**config.mk**
```make
export PLATFORM = asap7
export DESIGN_NAME = stopwatch_lap_buffer_flat
export DESIGN_NICKNAME = d
export VERILOG_FILES = /design/src/rtl/stopwatch_pkg.sv /design/src/rtl/stopwatch_lap_buffer_if.sv /design/src/rtl/lap_fifo.sv /design/src/rtl/stopwatch_lap_buffer.sv /design/src/flat_wrapper.sv
export SDC_FILE = /design/constraint.sdc
export NUM_CORES = 1
export LEC_CHECK = 0
export ABC_CLOCK_PERIOD_IN_PS = 690
export BUFFER_PORTS_ARGS = -buffer_cell BUFx2_ASAP7_75t_R
export CAP_MARGIN = 20
export CORE_MARGIN = 1
export CORE_UTILIZATION = 55
export CORNER = BC
export DETAILED_ROUTE_END_ITERATION = 6
export PLACE_DENSITY_LB_ADDON = 0.08
export SYNTH_ARGS = -nofsm -noshare
export SYNTH_HDL_FRONTEND = slang
export SYNTH_SLANG_ARGS = --single-unit
```
**constraint.sdc**
```tcl
# times in ps, capacitances in fF
create_clock -name clk -period 690 [get_ports clk]
set_clock_uncertainty 5 [all_clocks]
set_input_delay 69 -clock clk [delete_from_list [all_inputs] [get_ports clk]]
set_output_delay 69 -clock clk [all_outputs]
set_load 2 [all_outputs]
```
**src/rtl/stopwatch_pkg.sv**
```systemverilog
// stopwatch_pkg: shared widths, terminal count and lap entry layout for the stopwatch lap buffer
package stopwatch_pkg;
  localparam int SW_DATA_WIDTH = 16;
  localparam int SW_MAX = 99;
  typedef struct packed {
    logic [SW_DATA_WIDTH-1:0] total;
    logic [SW_DATA_WIDTH-1:0] delta;
  } lap_entry_t;
endpackage

```
**src/rtl/stopwatch_lap_buffer_if.sv**
```systemverilog
// stopwatch_lap_buffer_if: lap request inputs and show-ahead lap stream towards the display stage
interface stopwatch_lap_buffer_if #(
  parameter int DATA_WIDTH = 16,
  parameter int DEPTH = 4
);
  logic [DATA_WIDTH-1:0] count;
  logic lap;
  logic clear;
  logic out_ready;
  logic out_valid;
  logic [DATA_WIDTH-1:0] lap_total;
  logic [DATA_WIDTH-1:0] lap_delta;
  logic [$clog2(DEPTH+1)-1:0] occupancy;
  logic overflow;
  modport master (
    output count, lap, clear, out_ready,
    input out_valid, lap_total, lap_delta, occupancy, overflow
  );
  modport slave (
    input count, lap, clear, out_ready,
    output out_valid, lap_total, lap_delta, occupancy, overflow
  );
endinterface

```
**src/rtl/lap_fifo.sv**
```systemverilog
// lap_fifo: show-ahead synchronous FIFO allowing push and pop together even when full
module lap_fifo #(
  parameter type T = logic [7:0],
  parameter int DEPTH = 4
) (
  input  logic clk,
  input  logic resetn,
  input  logic clear,
  input  logic push,
  input  logic pop,
  input  T     wdata,
  output T     rdata,
  output logic full,
  output logic empty,
  output logic [$clog2(DEPTH+1)-1:0] count
);
  localparam int AW = $clog2(DEPTH);
  localparam int CW = $clog2(DEPTH+1);
  T mem [DEPTH];
  logic [AW-1:0] wp, rp;
  logic [CW-1:0] cnt;
  always_ff @(posedge clk) begin
    if (!resetn || clear) begin
      wp <= '0;
      rp <= '0;
      cnt <= '0;
    end else begin
      if (push) wp <= wp + AW'(1);
      if (pop) rp <= rp + AW'(1);
      cnt <= cnt + CW'(push) - CW'(pop);
    end
  end
  // storage needs no reset: the head is masked whenever the FIFO is empty
  always_ff @(posedge clk) begin
    if (resetn && !clear && push) mem[wp] <= wdata;
  end
  assign full = cnt == CW'(DEPTH);
  assign empty = cnt == '0;
  assign count = cnt;
  assign rdata = empty ? T'('0) : mem[rp];
endmodule

```
**src/rtl/stopwatch_lap_buffer.sv**
```systemverilog
// stopwatch_lap_buffer: captures lap totals and wrap-aware lap deltas into a small stream FIFO
module stopwatch_lap_buffer
  import stopwatch_pkg::*;
#(
  parameter int DATA_WIDTH = SW_DATA_WIDTH,
  parameter int MAX = SW_MAX,
  parameter int DEPTH = 4
) (
  input logic clk,
  input logic resetn,
  stopwatch_lap_buffer_if.slave bus
);
  typedef struct packed {
    logic [DATA_WIDTH-1:0] total;
    logic [DATA_WIDTH-1:0] delta;
  } entry_t;
  entry_t wr_entry, rd_entry;
  logic full, empty, push, pop, overflow;
  logic [DATA_WIDTH-1:0] prev_ref;
  logic [$clog2(DEPTH+1)-1:0] occ;
  // the wrap path result is at most MAX, so modular DATA_WIDTH arithmetic is exact
  always_comb begin
    pop = !empty && bus.out_ready;
    push = bus.lap && !bus.clear && (!full || pop);
    wr_entry.total = bus.count;
    wr_entry.delta = (bus.count >= prev_ref) ? bus.count - prev_ref
                   : bus.count + DATA_WIDTH'(MAX + 1) - prev_ref;
  end
  always_ff @(posedge clk) begin
    if (!resetn || bus.clear) begin
      prev_ref <= '0;
      overflow <= 1'b0;
    end else begin
      if (bus.lap) prev_ref <= bus.count;
      if (bus.lap && full && !pop) overflow <= 1'b1;
    end
  end
  lap_fifo #(.T(entry_t), .DEPTH(DEPTH)) u_fifo (
    .clk, .resetn, .clear(bus.clear), .push, .pop,
    .wdata(wr_entry), .rdata(rd_entry), .full, .empty, .count(occ)
  );
  assign bus.out_valid = !empty;
  assign bus.lap_total = rd_entry.total;
  assign bus.lap_delta = rd_entry.delta;
  assign bus.occupancy = occ;
  assign bus.overflow = overflow;
endmodule
```
**src/flat_wrapper.sv**
```systemverilog
// flat-port wrapper written by rule: the top's interface ports become plain ports
module stopwatch_lap_buffer_flat import stopwatch_pkg::*;
#(
  parameter int DATA_WIDTH = SW_DATA_WIDTH,
  parameter int MAX = SW_MAX,
  parameter int DEPTH = 4
)
  (clk, resetn, bus_count, bus_lap, bus_clear, bus_out_ready, bus_out_valid, bus_lap_total, bus_lap_delta, bus_occupancy, bus_overflow);
  stopwatch_lap_buffer_if #(.DATA_WIDTH(DATA_WIDTH), .DEPTH(DEPTH)) bus_i ();
  input logic clk;
  input logic resetn;
  input wire logic [$bits(bus_i.count)-1:0] bus_count;
  input wire logic [$bits(bus_i.lap)-1:0] bus_lap;
  input wire logic [$bits(bus_i.clear)-1:0] bus_clear;
  input wire logic [$bits(bus_i.out_ready)-1:0] bus_out_ready;
  output wire logic [$bits(bus_i.out_valid)-1:0] bus_out_valid;
  output wire logic [$bits(bus_i.lap_total)-1:0] bus_lap_total;
  output wire logic [$bits(bus_i.lap_delta)-1:0] bus_lap_delta;
  output wire logic [$bits(bus_i.occupancy)-1:0] bus_occupancy;
  output wire logic [$bits(bus_i.overflow)-1:0] bus_overflow;
  assign bus_i.count = bus_count;
  assign bus_i.lap = bus_lap;
  assign bus_i.clear = bus_clear;
  assign bus_i.out_ready = bus_out_ready;
  assign bus_out_valid = bus_i.out_valid;
  assign bus_lap_total = bus_i.lap_total;
  assign bus_lap_delta = bus_i.lap_delta;
  assign bus_occupancy = bus_i.occupancy;
  assign bus_overflow = bus_i.overflow;
  stopwatch_lap_buffer #(.DATA_WIDTH(DATA_WIDTH), .MAX(MAX), .DEPTH(DEPTH)) u_core (.clk(clk), .resetn(resetn), .bus(bus_i));
endmodule
```
* Yosys cells after proc, flatten, opt, wreduce, memory -nomap -nowiden
Memories as Yosys holds them, arrays and structs flattened. A register that Yosys moved wholly into a read port is not among the register bits. Cells that the tools add are included.
Word-level totals: flip-flop bits (word level) 24, bits in latches 0, memory bits (writable) 128, ROM bits 0, input port bits 21, output and inout bits 37, memories kept 1
Memory list:
- u_core.u_fifo.mem | words 4, width 32, rd ports 1, clocked after Yosys merged registers in 1, write ports 1, line lap_fifo.sv:19 | T mem [DEPTH];
Cells by class: add/subtract/negate cells 7, $mul 0, divide/modulo/power cells 0, $lt $le $gt $ge 1, eq/ne operators 1, shifts and indexed selects 0, muxes and demuxes 6, bitwise operators 0, reductions and logical operators 15
Operators with widths (count):
- $mux 32 | 1
- $sub 16x16->16 | 2
- $add 16x7->16 const B | 1
- $ge 16x16->1 | 1
- $mux 16 | 1
- $logic_and 1x1->1 | 7
- $logic_not 1->1 | 5
- $add 2x1->2 const B | 2
- $mux 2 | 2
- $add 3x1->3 | 1
- $eq 3x3->1 const B | 1
- $logic_not 3->1 | 1
- $sub 3x1->3 | 1
- $logic_or 1x1->1 | 2
- $mux 1 | 2

* Longest topological paths before layout
Gate-level depths: netlist of the first run.
depth after elaboration 8, gate-level depth with buffers 11

* By module
From an unflattened synthesis of the first run, not the netlist that was laid out.
Second synthesis, totals: cell total of the unflattened synthesis 1044, area, all modules 133.363 µm²
Modules (own cells, without submodules):
- lap_fifo | times used 1, cells each 709, area each 93.297 µm²
- stopwatch_lap_buffer | times used 1, cells each 335, area each 40.066 µm²

* Worst setup path before layout of the first run
OpenSTA, ideal clock, no wires.
kind input to register, from input port bus_count[2], to memory u_core.u_fifo.mem[1][13] (netlist name), setup time 10.1 ps, arrival time 331.5 ps, required time 674.9 ps, setup slack 343.4 ps, stages 10, path buffers 1, cell sequence BUFx2 > INVx1 > FAx1 > OA21x2 > AOI211x1 > OR4x1 > OA211x2 > AO21x1 > AO32x1 > OA211x2
Between the ends: word-level cells in the longest chain between the ends 3
Ends and longest elaborated chain:
- from (decl) | line flat_wrapper.sv:12 | input wire logic [$bits(bus_i.count)-1:0] bus_count;
- $add 16x7->16 | line stopwatch_lap_buffer.sv:27 | : bus.count + DATA_WIDTH'(MAX + 1) - prev_ref;
- $sub 16x16->16 | line stopwatch_lap_buffer.sv:27
- $mux 16 (*) | line stopwatch_lap_buffer.sv:26 | wr_entry.delta = (bus.count >= prev_ref) ? bus.count - prev_ref
- to (decl) | line lap_fifo.sv:19
Mark *: on every way between the ends. The rest lies on a longest branch, timed or not.

==> results of run 1 <==
worst min path at each step:
stage                                 startpoint                                 to  slack [ps]
6_report                                  resetn  u_core.u_fifo.count[1]$_SDFF_PP0_          16
5_1_grt                                   resetn  u_core.u_fifo.count[1]$_SDFF_PP0_          12
4_1_cts                                   resetn  u_core.u_fifo.count[1]$_SDFF_PP0_          15
3_5_place_dp   u_core.u_fifo.mem[2][7]$_DFFE_PP_  u_core.u_fifo.mem[2][7]$_DFFE_PP_          40
3_3_place_gp   u_core.u_fifo.mem[3][7]$_DFFE_PP_  u_core.u_fifo.mem[3][7]$_DFFE_PP_          40
2_1_floorplan  u_core.u_fifo.mem[2][4]$_DFFE_PP_  u_core.u_fifo.mem[2][4]$_DFFE_PP_          39
layout by cell type, fill, tap and decap left out, types with 5 or more instances in the layout:
cell,Yosys,layout
XNOR2x2,32,32
XOR2x2,17,17
AOI211x1,5,5
DFFHQNx1,154,153
OR3x1,17,16
AND2x2,44,44
OR4x1,6,6
AND4x1,6,6
OA22x2,6,6
AND3x1,17,17
NAND2x1,149,149
AOI22x1,5,5
AOI21x1,9,9
OR5x1,5,5
OA211x2,95,95
OA21x2,130,130
INVx1,106,106
NOR2x1,42,42
OR2x2,51,51
BUFx10,0,16
AO21x1,70,70
OAI21x1,7,7
FAx1,12,12
BUFx3,6,5
BUFx2,69,58
kinds of logic (layout without fill, tap and decap cells):
group,count (synthesis),after routing,synth area share (%)
AO/OA/AOI/OAI,346,346,28.2
XOR/XNOR,52,52,6.21
AND/OR/NAND/NOR,342,342,22.6
flip-flops,154,154,33.2
buffers and inverters,184,202,7.85
adder cells (fa/ha/maj),13,13,1.91
flip-flops by register name (all words and copies together), names as in the netlist, named ones only:
signal / count
u_core.u_fifo.wp: 2
u_core.bus.overflow: 1
u_core.u_fifo.mem: 128
u_core.u_fifo.rp: 2
u_core.u_fifo.count: 3
u_core.prev_ref: 16
power groups by stage:
stage / logic, W / clock network [W] / registers [W]
4_1_cts: 0.000323 / 0.000378 / 0.000465
3_3_place_gp: 0.000321 / 0 / 0.000475
3_5_place_dp: 0.000322 / 0 / 0.000475
2_1_floorplan: 0.000288 / 0 / 0.000471
5_1_grt: 0.000337 / 0.000389 / 0.000467
6_report: 0.000323 / 0.000376 / 0.000464
layout make-up:
class	count	area, µm²	share of cell area [%]
clock buffer	23	5.10	3.54
clock inverter	9	1.46	1.01
inverter	106	4.64	3.21
multi-input combinational	753	79.6	55.2
timing repair buffer	64	5.23	3.63
tap	114	3.32	2.30
sequential	154	44.9	31.1
per-layer routing:
layer / wire length, µm / vias up / track usage (%)
M1: - / 3654 / -
M4: 246 / 51 / 2.45
M5: 48 / 0 / 2.31
M3: 1300 / 435 / 20.2
M6: 0 / 0 / 0
M7: 0 / - / 0
M2: 1170 / 5209 / 27.5
per-stage QoR:
step                      util [%]  total power [W]  hold slack (ps)  cells
after detailed placement      57.2         0.000797             39.7   1190
after global routing          60.1          0.00119             12.0   1223
final                         60.1          0.00116             15.8   1223
after CTS                     59.9          0.00117             14.8   1222
after floorplan                  -         0.000760             39.1   1091
after global placement        57.1         0.000796             40.0   1189
==> impl_metrics.env, run 1 <==
export IMPL_synth_most_common_cell="DFFHQNx1"
export IMPL_grt_pass1_vias=8179
export IMPL_seq_area_frac_synth_pct=33.2
export IMPL_ys_flop_type="DFFHQNx1"
export IMPL_p_leak_nw=100
export IMPL_rrSetupSlack_ps=312
export IMPL_cts_tree="done"
export IMPL_clock_power_share_pct=32.4
export IMPL_worst_slew_pin_slew_ps=213
export IMPL_cts_buffers=17
export IMPL_setup_violations=0
export IMPL_setup_slack_ps=274
export IMPL_switching_share_pct=28.7
export IMPL_final_cell_area_um2=144
export IMPL_htreeDepth=4
export IMPL_rsz0062_at_grt="false"
export IMPL_ys_seq_elements=154
export IMPL_groute_usage_overall_pct=10.7
export IMPL_portBuffers=57
export IMPL_yosys_area_top_type="DFFHQNx1"
export IMPL_critical_path_peak_fanout=58
export IMPL_setup_tns_ps=0
export IMPL_cpPeakStageDelay_ps=76
export IMPL_slowest_stage="DFFHQNx3"
export IMPL_slew_headroom_pct=33.5
export IMPL_fp_row_count=57
export IMPL_synthTopCellsByCount="DFFHQNx1, NAND2x1, OA21x2"
export IMPL_final_nets=1129
export IMPL_synth_distinct_cells=41
export IMPL_cpLargestDelayFamily="buffers and inverters"
export IMPL_clk_pin_slew_ps=14
export IMPL_fmax_ghz=2.40
export IMPL_dpl_cell_area_um2=137
export IMPL_drt_wirelength_per_cell_um=2.26
export IMPL_synth_area_per_cell_um2=0.124
export IMPL_hold_path_class="primary input to flip-flop"
export IMPL_wirelength_mm=2.77
export IMPL_drv_slew=0
export IMPL_dpl_worst_slack_ps=267
export IMPL_period_share_pct=60.3
export IMPL_path_depth=5
export IMPL_cap_violations=0
export IMPL_power_density_mw_per_mm2=8060
export IMPL_cts_sinks=154
export IMPL_grt_pass1_wl_mm=4.33
export IMPL_cp_end_kind="output port"
export IMPL_crit_buf_inv=3
export IMPL_seqPwrFrac_pct=39.9
export IMPL_syn_num_nets=1124
export IMPL_timing_rr_end="u_core.u_fifo.mem[0][13]$_DFFE_PP_"
export IMPL_initial_core_util_pct=56.2
export IMPL_reg2reg_from="u_core.prev_ref[0]$_SDFFE_PP0P_"
export IMPL_synth_top_cell_area_share_pct=33.2
export IMPL_worstPathRequired_ps=616
export IMPL_reg2reg_depth=9
export IMPL_synth_area_um2=135
export IMPL_cts_root_buffer="BUFx4"
export IMPL_dieHeight_um=17.7
export IMPL_cts_max_path_buffers=2
export IMPL_yosys_warnings=1
export IMPL_ys_top_cells_by_area="DFFHQNx1, OA21x2, NAND2x1"
export IMPL_cp_endpoint="bus_lap_total[12]"
export IMPL_path_class="flip-flop to output port"
export IMPL_arrival_ps=342
export IMPL_crit_chain="BUFx16f -> BUFx3 -> OA211x2 -> OA21x2 -> BUFx2"
export IMPL_place_gp_congestion=0.565
export IMPL_drc=0
export IMPL_dieArea_um2=312
export IMPL_cts_hold_buf=0
export IMPL_dr_first_iter_drc_count=234
export IMPL_vias_per_cell=7.64
export IMPL_clk_latency_ps=64
export IMPL_dr_pass1_iters=4
export IMPL_status="finished, final reports clean"
export IMPL_p_int_w=0.000829
export IMPL_post_cts_resized=0
export IMPL_fillers=1361
export IMPL_comb_power_share_pct=27.7
export IMPL_hold_viol_final=0
export IMPL_n_antenna_cell=0
export IMPL_min_period_ps=416
export IMPL_hpwl_mm=1.83
export IMPL_fp_dieW_um=17.7
export IMPL_vias=9349
export IMPL_overflow=0
export IMPL_critPathLaunchType="flip-flop"
export IMPL_async_flop_share_pct=0
export IMPL_layout_area_overhead_vs_synth_pct=6.81
export IMPL_core_area_um2=240
export IMPL_drive_gt1_share_pct=43.7
export IMPL_p_sw_w=0.000334
export IMPL_irDropWorstVdd_mv=2.83
export IMPL_synth_cells=1091
export IMPL_postCtsSetupBuffers=0
export IMPL_ioPinCount=58
export IMPL_grt_max_degree=67
export IMPL_ant_nets=0
export IMPL_hold_depth=2
(Power assumes the default switching activity.)
==> run 2, diff against run 1 <==
--- a/config.mk
+++ b/config.mk
@@ -5,7 +5,8 @@
 export SDC_FILE = /design/constraint.sdc
 export NUM_CORES = 1
 export LEC_CHECK = 0
-export ABC_CLOCK_PERIOD_IN_PS = 690
+export ABC_AREA = 1
+export ABC_CLOCK_PERIOD_IN_PS = 420
 export BUFFER_PORTS_ARGS = -buffer_cell BUFx2_ASAP7_75t_R
 export CAP_MARGIN = 20
 export CORE_MARGIN = 1
==> constraint.sdc (replaced) <==
# times in ps, capacitances in fF
create_clock -name clk -period 420 [get_ports clk]
set_clock_uncertainty 5 [all_clocks]
set_input_delay 42 -clock clk [delete_from_list [all_inputs] [get_ports clk]]
set_output_delay 42 -clock clk [all_outputs]
set_load 2 [all_outputs]
==> run 2 against run 1 <==
Compared with the run above: first-iteration DRC count shrank 32%; worst setup slack worse by 190 ps; register-to-register slack worse by 210 ps; global-route usage increased by 0.11 points; combinational power up 70%; utilization is 0.77 points higher; clock-buffer cell count decreased by 3; total power increased by 67%; clock power grew 60%.
==> impl_metrics.env, run 2 <==
export IMPL_seqPwrFrac_pct=40.7
export IMPL_status="finished, final reports clean"
export IMPL_dr_first_iter_drc_count=160
export IMPL_syn_num_nets=1122
export IMPL_hpwl_mm=1.88
export IMPL_yosys_area_top_type="DFFHQNx1"
export IMPL_ys_seq_elements=154
export IMPL_total_power_w=0.00194
export IMPL_path_class="flip-flop to output port"
export IMPL_layout_area_overhead_vs_synth_pct=9.21
export IMPL_synth_area_um2=133
export IMPL_drt_wirelength_per_cell_um=2.12
export IMPL_cts_buffers=17
export IMPL_drc=0
export IMPL_cts_tree="done"
export IMPL_htreeDepth=4
export IMPL_seqCellArea_um2=44.9
export IMPL_seq_area_frac_synth_pct=33.8
export IMPL_synthTopCellsByCount="AO21x1, DFFHQNx1, NOR2x1"
export IMPL_clk_latency_ps=65
export IMPL_portBuffers=57
export IMPL_critPathLaunchType="flip-flop"
export IMPL_worst_slew_pin_slew_ps=189
export IMPL_cap_violations=0
export IMPL_final_common_cell="AO21x1"
export IMPL_irDropWorstVdd_mv=4.74
export IMPL_ys_top_cells_by_area="DFFHQNx1, AO21x1, AOI21x1"
export IMPL_comb_power_share_pct=28.3
export IMPL_grt_pass1_vias=8343
export IMPL_fillers=1323
export IMPL_synth_most_common_cell="AO21x1"
export IMPL_grt_max_degree=65
export IMPL_multi_input_area_um2=78.1
export IMPL_critical_path_peak_fanout=17
export IMPL_place_gp_congestion=0.627
export IMPL_post_cts_resized=0
export IMPL_ioPinCount=58
export IMPL_cp_end_kind="output port"
export IMPL_drive_gt1_share_pct=25.7
export IMPL_ys_flop_type="DFFHQNx1"
export IMPL_fp_row_count=57
export IMPL_grt_pass1_wl_mm=4.24
export IMPL_synth_top_cell_area_share_pct=33.8
export IMPL_synth_cells=1089
export IMPL_dpl_worst_slack_ps=95.0
export IMPL_power_density_mw_per_mm2=13400
export IMPL_cts_max_path_buffers=2
export IMPL_yosys_warnings=1
export IMPL_final_nets=1166
export IMPL_top_register="u_core.u_fifo.mem"
export IMPL_vias_per_cell=7.21
export IMPL_dieArea_um2=308
export IMPL_async_flop_share_pct=0
export IMPL_period_share_pct=79.6
export IMPL_setup_slack_ps=85.5
export IMPL_p_leak_nw=91.6
export IMPL_clock_power_share_pct=31.0
export IMPL_slew_headroom_pct=41.0
export IMPL_synth_distinct_cells=31
export IMPL_ant_nets=0
export IMPL_rsz0062_at_grt="false"
export IMPL_final_cell_area_um2=145
export IMPL_hold_path_class="primary input to flip-flop"
export IMPL_p_sw_w=0.000621
export IMPL_vias=9089
export IMPL_core_area_um2=239
export IMPL_p_int_w=0.00132
export IMPL_cpPeakStageDelay_ps=83
export IMPL_dpl_cell_area_um2=137
export IMPL_arrival_ps=288
export IMPL_slowest_stage="DFFHQNx1"
export IMPL_dr_pass1_iters=3
export IMPL_hold_viol_final=0
export IMPL_cts_root_buffer="BUFx4"
export IMPL_synth_area_per_cell_um2=0.122
export IMPL_layout_common_cells="AO21x1, DFFHQNx1, NOR2x1"
export IMPL_clk_pin_slew_ps=16
export IMPL_cts_sinks=154
export IMPL_setup_tns_ps=0
export IMPL_fp_dieW_um=17.5
export IMPL_setup_violations=0
export IMPL_wirelength_mm=2.67
export IMPL_min_period_ps=335
export IMPL_initial_core_util_pct=55.7
export IMPL_worstPathRequired_ps=373
export IMPL_drv_slew=0
export IMPL_largest_reg_flops=128
export IMPL_dieHeight_um=17.5
export IMPL_crit_chain="INVx1 -> BUFx3 -> AO21x1 -> AO21x1 -> AOI21x1 -> BUFx2"
export IMPL_post_route_util_pct=60.8
export IMPL_fmax_ghz=2.99
export IMPL_switching_share_pct=32.0
export IMPL_overflow=0
export IMPL_groute_usage_overall_pct=10.8
export IMPL_n_antenna_cell=0
export IMPL_cpMostUsedCell="AO21x1"
-- run 2: metrics by stage --
| step | hold slack [ps] | cells |
|---|---|---|
| finish | 5.10 | 1260 |
| global route | 2.07 | 1260 |
| CTS | 4.32 | 1260 |
| detailed placement | 39.6 | 1212 |
| global placement | 39.5 | 1212 |
| floorplan | 37.9 | 1089 |
-- run 2: cell families (layout without fill, tap and decap cells) --
group | count (synthesis) | in the layout | synth area share (%)
buffers and inverters | 169 | 226 | 7.47
and+or+nand+nor | 304 | 304 | 21.0
xor gates and xnor gates | 43 | 43 | 5.22
AOI/OAI and AO/OA | 407 | 407 | 30.6
adders and majority gates | 12 | 12 | 1.84
DFF | 154 | 154 | 33.8
-- run 2: layer usage --
| metal | part of all wire (%) | wire [µm] | global-route usage [%] | up-vias |
|---|---|---|---|---|
| M7 | 0 | 0 | 0 | - |
| M6 | 0 | 0 | 0 | 0 |
| M5 | 1.8 | 48 | 2.32 | 0 |
| M4 | 7.2 | 191 | 2.27 | 45 |
| M3 | 49 | 1290 | 21.7 | 404 |
| M2 | 42 | 1130 | 26.4 | 5028 |
| M1 | - | - | - | 3612 |
-- run 2: layout make-up --
class                   count  share of cell area, %
well taps                 114                   2.29
inverters                 105                   3.34
clock buffers              20                   3.00
repair buffers             89                   4.67
flip-flops and latches    154                   30.9
multi-input cells         766                   53.8
clock inverters            12                   1.95
-- run 2: power groups by stage --
stage,Clock [W],Sequential [W],Combinational [W]
floorplan,0,0.000800,0.000486
global placement,0,0.000806,0.000542
detailed placement,0,0.000807,0.000545
CTS,0.000607,0.000789,0.000550
global route,0.000623,0.000793,0.000574
finish,0.000601,0.000788,0.000549
-- run 2: worst paths after layout --
path	start	endpoint	slack, ps	cells past startpoint
setup / recovery	flip-flop	bus_lap_delta[13]	85	6
hold / removal	bus_count[0]	u_core.u_fifo.mem[2][16]$_DFFE_PP_	5	3
setup reg to reg	u_core.prev_ref[7]$_SDFFE_PP0P_	u_core.u_fifo.mem[1][14]$_DFFE_PP_	105	11
hold reg to reg	u_core.u_fifo.mem[3][7]$_DFFE_PP_	u_core.u_fifo.mem[3][7]$_DFFE_PP_	40	2
-- run 2: worst max-delay path: cells and delay by family, from the launching register on --
kind                   cells  cell delay [ps]
AOI/OAI and AO/OA          3               53
DFF                        1               83
buffers and inverters      3               70
-- run 2: timing repair --
item | in CTS | in global routing
hold buffers | 16 | 0
endpoints found under the setup margin | 0 | 0
hold endpoints to repair | 67 | 0
setup buffers | 0 | 0
==> run 3, diff against run 2 <==
--- a/config.mk
+++ b/config.mk
@@ -6,7 +6,7 @@
 export NUM_CORES = 1
 export LEC_CHECK = 0
 export ABC_AREA = 1
-export ABC_CLOCK_PERIOD_IN_PS = 420
+export ABC_CLOCK_PERIOD_IN_PS = 351
 export BUFFER_PORTS_ARGS = -buffer_cell BUFx2_ASAP7_75t_R
 export CAP_MARGIN = 20
 export CORE_MARGIN = 1
==> constraint.sdc (replaced) <==
# times in ps, capacitances in fF
create_clock -name clk -period 351 [get_ports clk]
set_clock_uncertainty 5 [all_clocks]
set_input_delay 35.1 -clock clk [delete_from_list [all_inputs] [get_ports clk]]
set_output_delay 35.1 -clock clk [all_outputs]
set_load 2 [all_outputs]
==> run 3 against run 2 <==
Compared with the run above: clock-buffer cell count decreased by 1; register-to-register slack lost 79 ps; sequential power up 20%; non-clock buffer count rose by 8; die area did not move.
==> impl_metrics.env, run 3 (same netlist as run 2, synthesis figures left out) <==
export IMPL_status="finished, final reports clean"
export IMPL_multi_input_area_um2=78.1
export IMPL_period_share_pct=92.6
export IMPL_initial_core_util_pct=55.7
export IMPL_whs_ps=2.13
export IMPL_top_register="u_core.u_fifo.mem"
export IMPL_portBuffers=57
export IMPL_layout_common_cells="AO21x1, DFFHQNx1, NOR2x1"
export IMPL_arrival_ps=370
export IMPL_final_common_cell="AO21x1"
export IMPL_fp_row_count=57
export IMPL_fp_dieW_um=17.5
export IMPL_overflow=0
export IMPL_worst_slew_pin_slew_ps=145
export IMPL_switching_share_pct=32.5
export IMPL_path_class="flip-flop to flip-flop"
export IMPL_critical_path_peak_fanout=5
export IMPL_rsz0062_at_grt="false"
export IMPL_use_m2_pct=26.0
export IMPL_layout_area_overhead_vs_synth_pct=9.02
export IMPL_comb_power_share_pct=29.5
export IMPL_groute_usage_overall_pct=10.9
export IMPL_seqCellArea_um2=44.9
export IMPL_largest_reg_flops=128
export IMPL_grt_max_degree=65
export IMPL_critPathLaunchType="flip-flop"
export IMPL_n_antenna_cell=0
export IMPL_p_leak_nw=91.4
export IMPL_grt_pass1_wl_mm=4.26
export IMPL_clk_latency_ps=64
export IMPL_seqPwrFrac_pct=42.2
export IMPL_drive_gt1_share_pct=26.3
export IMPL_fillers=1296
export IMPL_grt_pass1_vias=8480
export IMPL_drt_wirelength_per_cell_um=2.12
export IMPL_dr_pass1_iters=4
export IMPL_ioPinCount=58
export IMPL_slowest_stage="FAx1"
export IMPL_power_density_mw_per_mm2=15400
export IMPL_dr_first_iter_drc_count=133
export IMPL_busiest_layer="M2"
export IMPL_hold_path_class="primary input to flip-flop"
export IMPL_min_period_ps=325
export IMPL_cts_root_buffer="BUFx4"
export IMPL_crit_chain="AND2x4 -> FAx1 -> INVx1 -> NAND2x1 -> OAI21x1 -> AOI21x1 -> INVx1 -> OAI21x1 -> NAND2x1 -> AOI21x1 -> AOI21x1"
export IMPL_cpMostUsedCell="AOI21x1"
export IMPL_drv_slew=0
export IMPL_setup_tns_ps=0
export IMPL_slew_headroom_pct=54.7
export IMPL_hpwl_mm=1.93
export IMPL_final_nets=1174
export IMPL_clock_power_share_pct=28.3
export IMPL_fmax_ghz=3.08
export IMPL_cap_violations=0
export IMPL_cts_buffers=17
export IMPL_cpPeakStageDelay_ps=90
export IMPL_cts_sinks=154
export IMPL_post_cts_resized=0
export IMPL_dieHeight_um=17.5
export IMPL_grt_m4_usage_pct=2.34
export IMPL_dieArea_um2=308
export IMPL_p_int_w=0.00151
export IMPL_irDropWorstVdd_mv=4.81
export IMPL_htreeDepth=4
export IMPL_cts_tree="done"
export IMPL_hold_viol_final=0
export IMPL_p_sw_w=0.000727
export IMPL_core_area_um2=239
export IMPL_clk_pin_slew_ps=17
export IMPL_ant_nets=0
export IMPL_vias_per_cell=7.16
export IMPL_wirelength_mm=2.69
export IMPL_place_gp_congestion=0.615
export IMPL_cp_end_kind="flip-flop"
export IMPL_setup_violations=0
export IMPL_vias=9074
export IMPL_worstPathRequired_ps=396
export IMPL_drc=0
export IMPL_cts_max_path_buffers=2
export IMPL_m3_usage_pct=22.5
run 3: worst max-delay path, delay by kind of cell (launching register included):
family,cells,cell delay [ps]
DFF,1,52
and+or+nand+nor,3,52
adders and majority gates,1,90
AOI/OAI and AO/OA,5,64
buffers and inverters,2,46
run 3: layout make-up:
cell class                      count  area share (%)
Clock buffer                       19            2.49
Tap cell                          114            2.29
Multi-Input combinational cell    766            53.9
Clock inverter                     13            1.75
Inverter                          105            3.34
Sequential cell                   154            31.0
Timing Repair Buffer               97            5.23
run 3: per-stage QoR:
step	total power [W]	instance area, µm²	util (%)	setup WS, ps	instances
detailed placement	0.00162	137	57.5	20.2	1215
floorplan	0.00154	133	-	61.3	1089
finish	0.00223	145	60.7	26.0	1268
global route	0.00230	145	60.7	14.0	1268
global placement	0.00161	137	57.5	21.1	1215
CTS	0.00224	145	60.7	23.6	1268
run 3: final timing paths:
| check | start | endpoint | slack, ps | cells after the start |
|---|---|---|---|---|
| worst max-delay path | u_core.prev_ref[7]$_SDFFE_PP0P_ | u_core.u_fifo.mem[0][14]$_DFFE_PP_ | 26 | 11 |
| worst min-delay path | bus_count[8] | u_core.u_fifo.mem[1][24]$_DFFE_PP_ | 2 | 3 |
| worst max register to register | u_core.prev_ref[7]$_SDFFE_PP0P_ | u_core.u_fifo.mem[0][14]$_DFFE_PP_ | 26 | 11 |
| worst min register to register | u_core.u_fifo.mem[1][9]$_DFFE_PP_ | u_core.u_fifo.mem[1][9]$_DFFE_PP_ | 40 | 2 |
run 3: power groups by stage:
| stage | logic [W] | clock network [W] | registers, W |
|---|---|---|---|
| after CTS | 0.000660 | 0.000638 | 0.000943 |
| after global routing | 0.000688 | 0.000658 | 0.000949 |
| final | 0.000658 | 0.000632 | 0.000942 |
| after detailed placement | 0.000653 | 0 | 0.000965 |
| after floorplan | 0.000582 | 0 | 0.000957 |
| after global placement | 0.000650 | 0 | 0.000965 |
run 3: layer usage:
metal  up-vias  wire (µm)
M2        4989       1140
M4          48        186
M1        3629          -
M6           0          0
M5           0         47
M3         408       1320
M7           -          0
run 3: timing repair:
item                      4_1_cts  5_1_grt
setup buffers                   0        0
hold endpoints to repair       71        0
hold buffers                   21        0
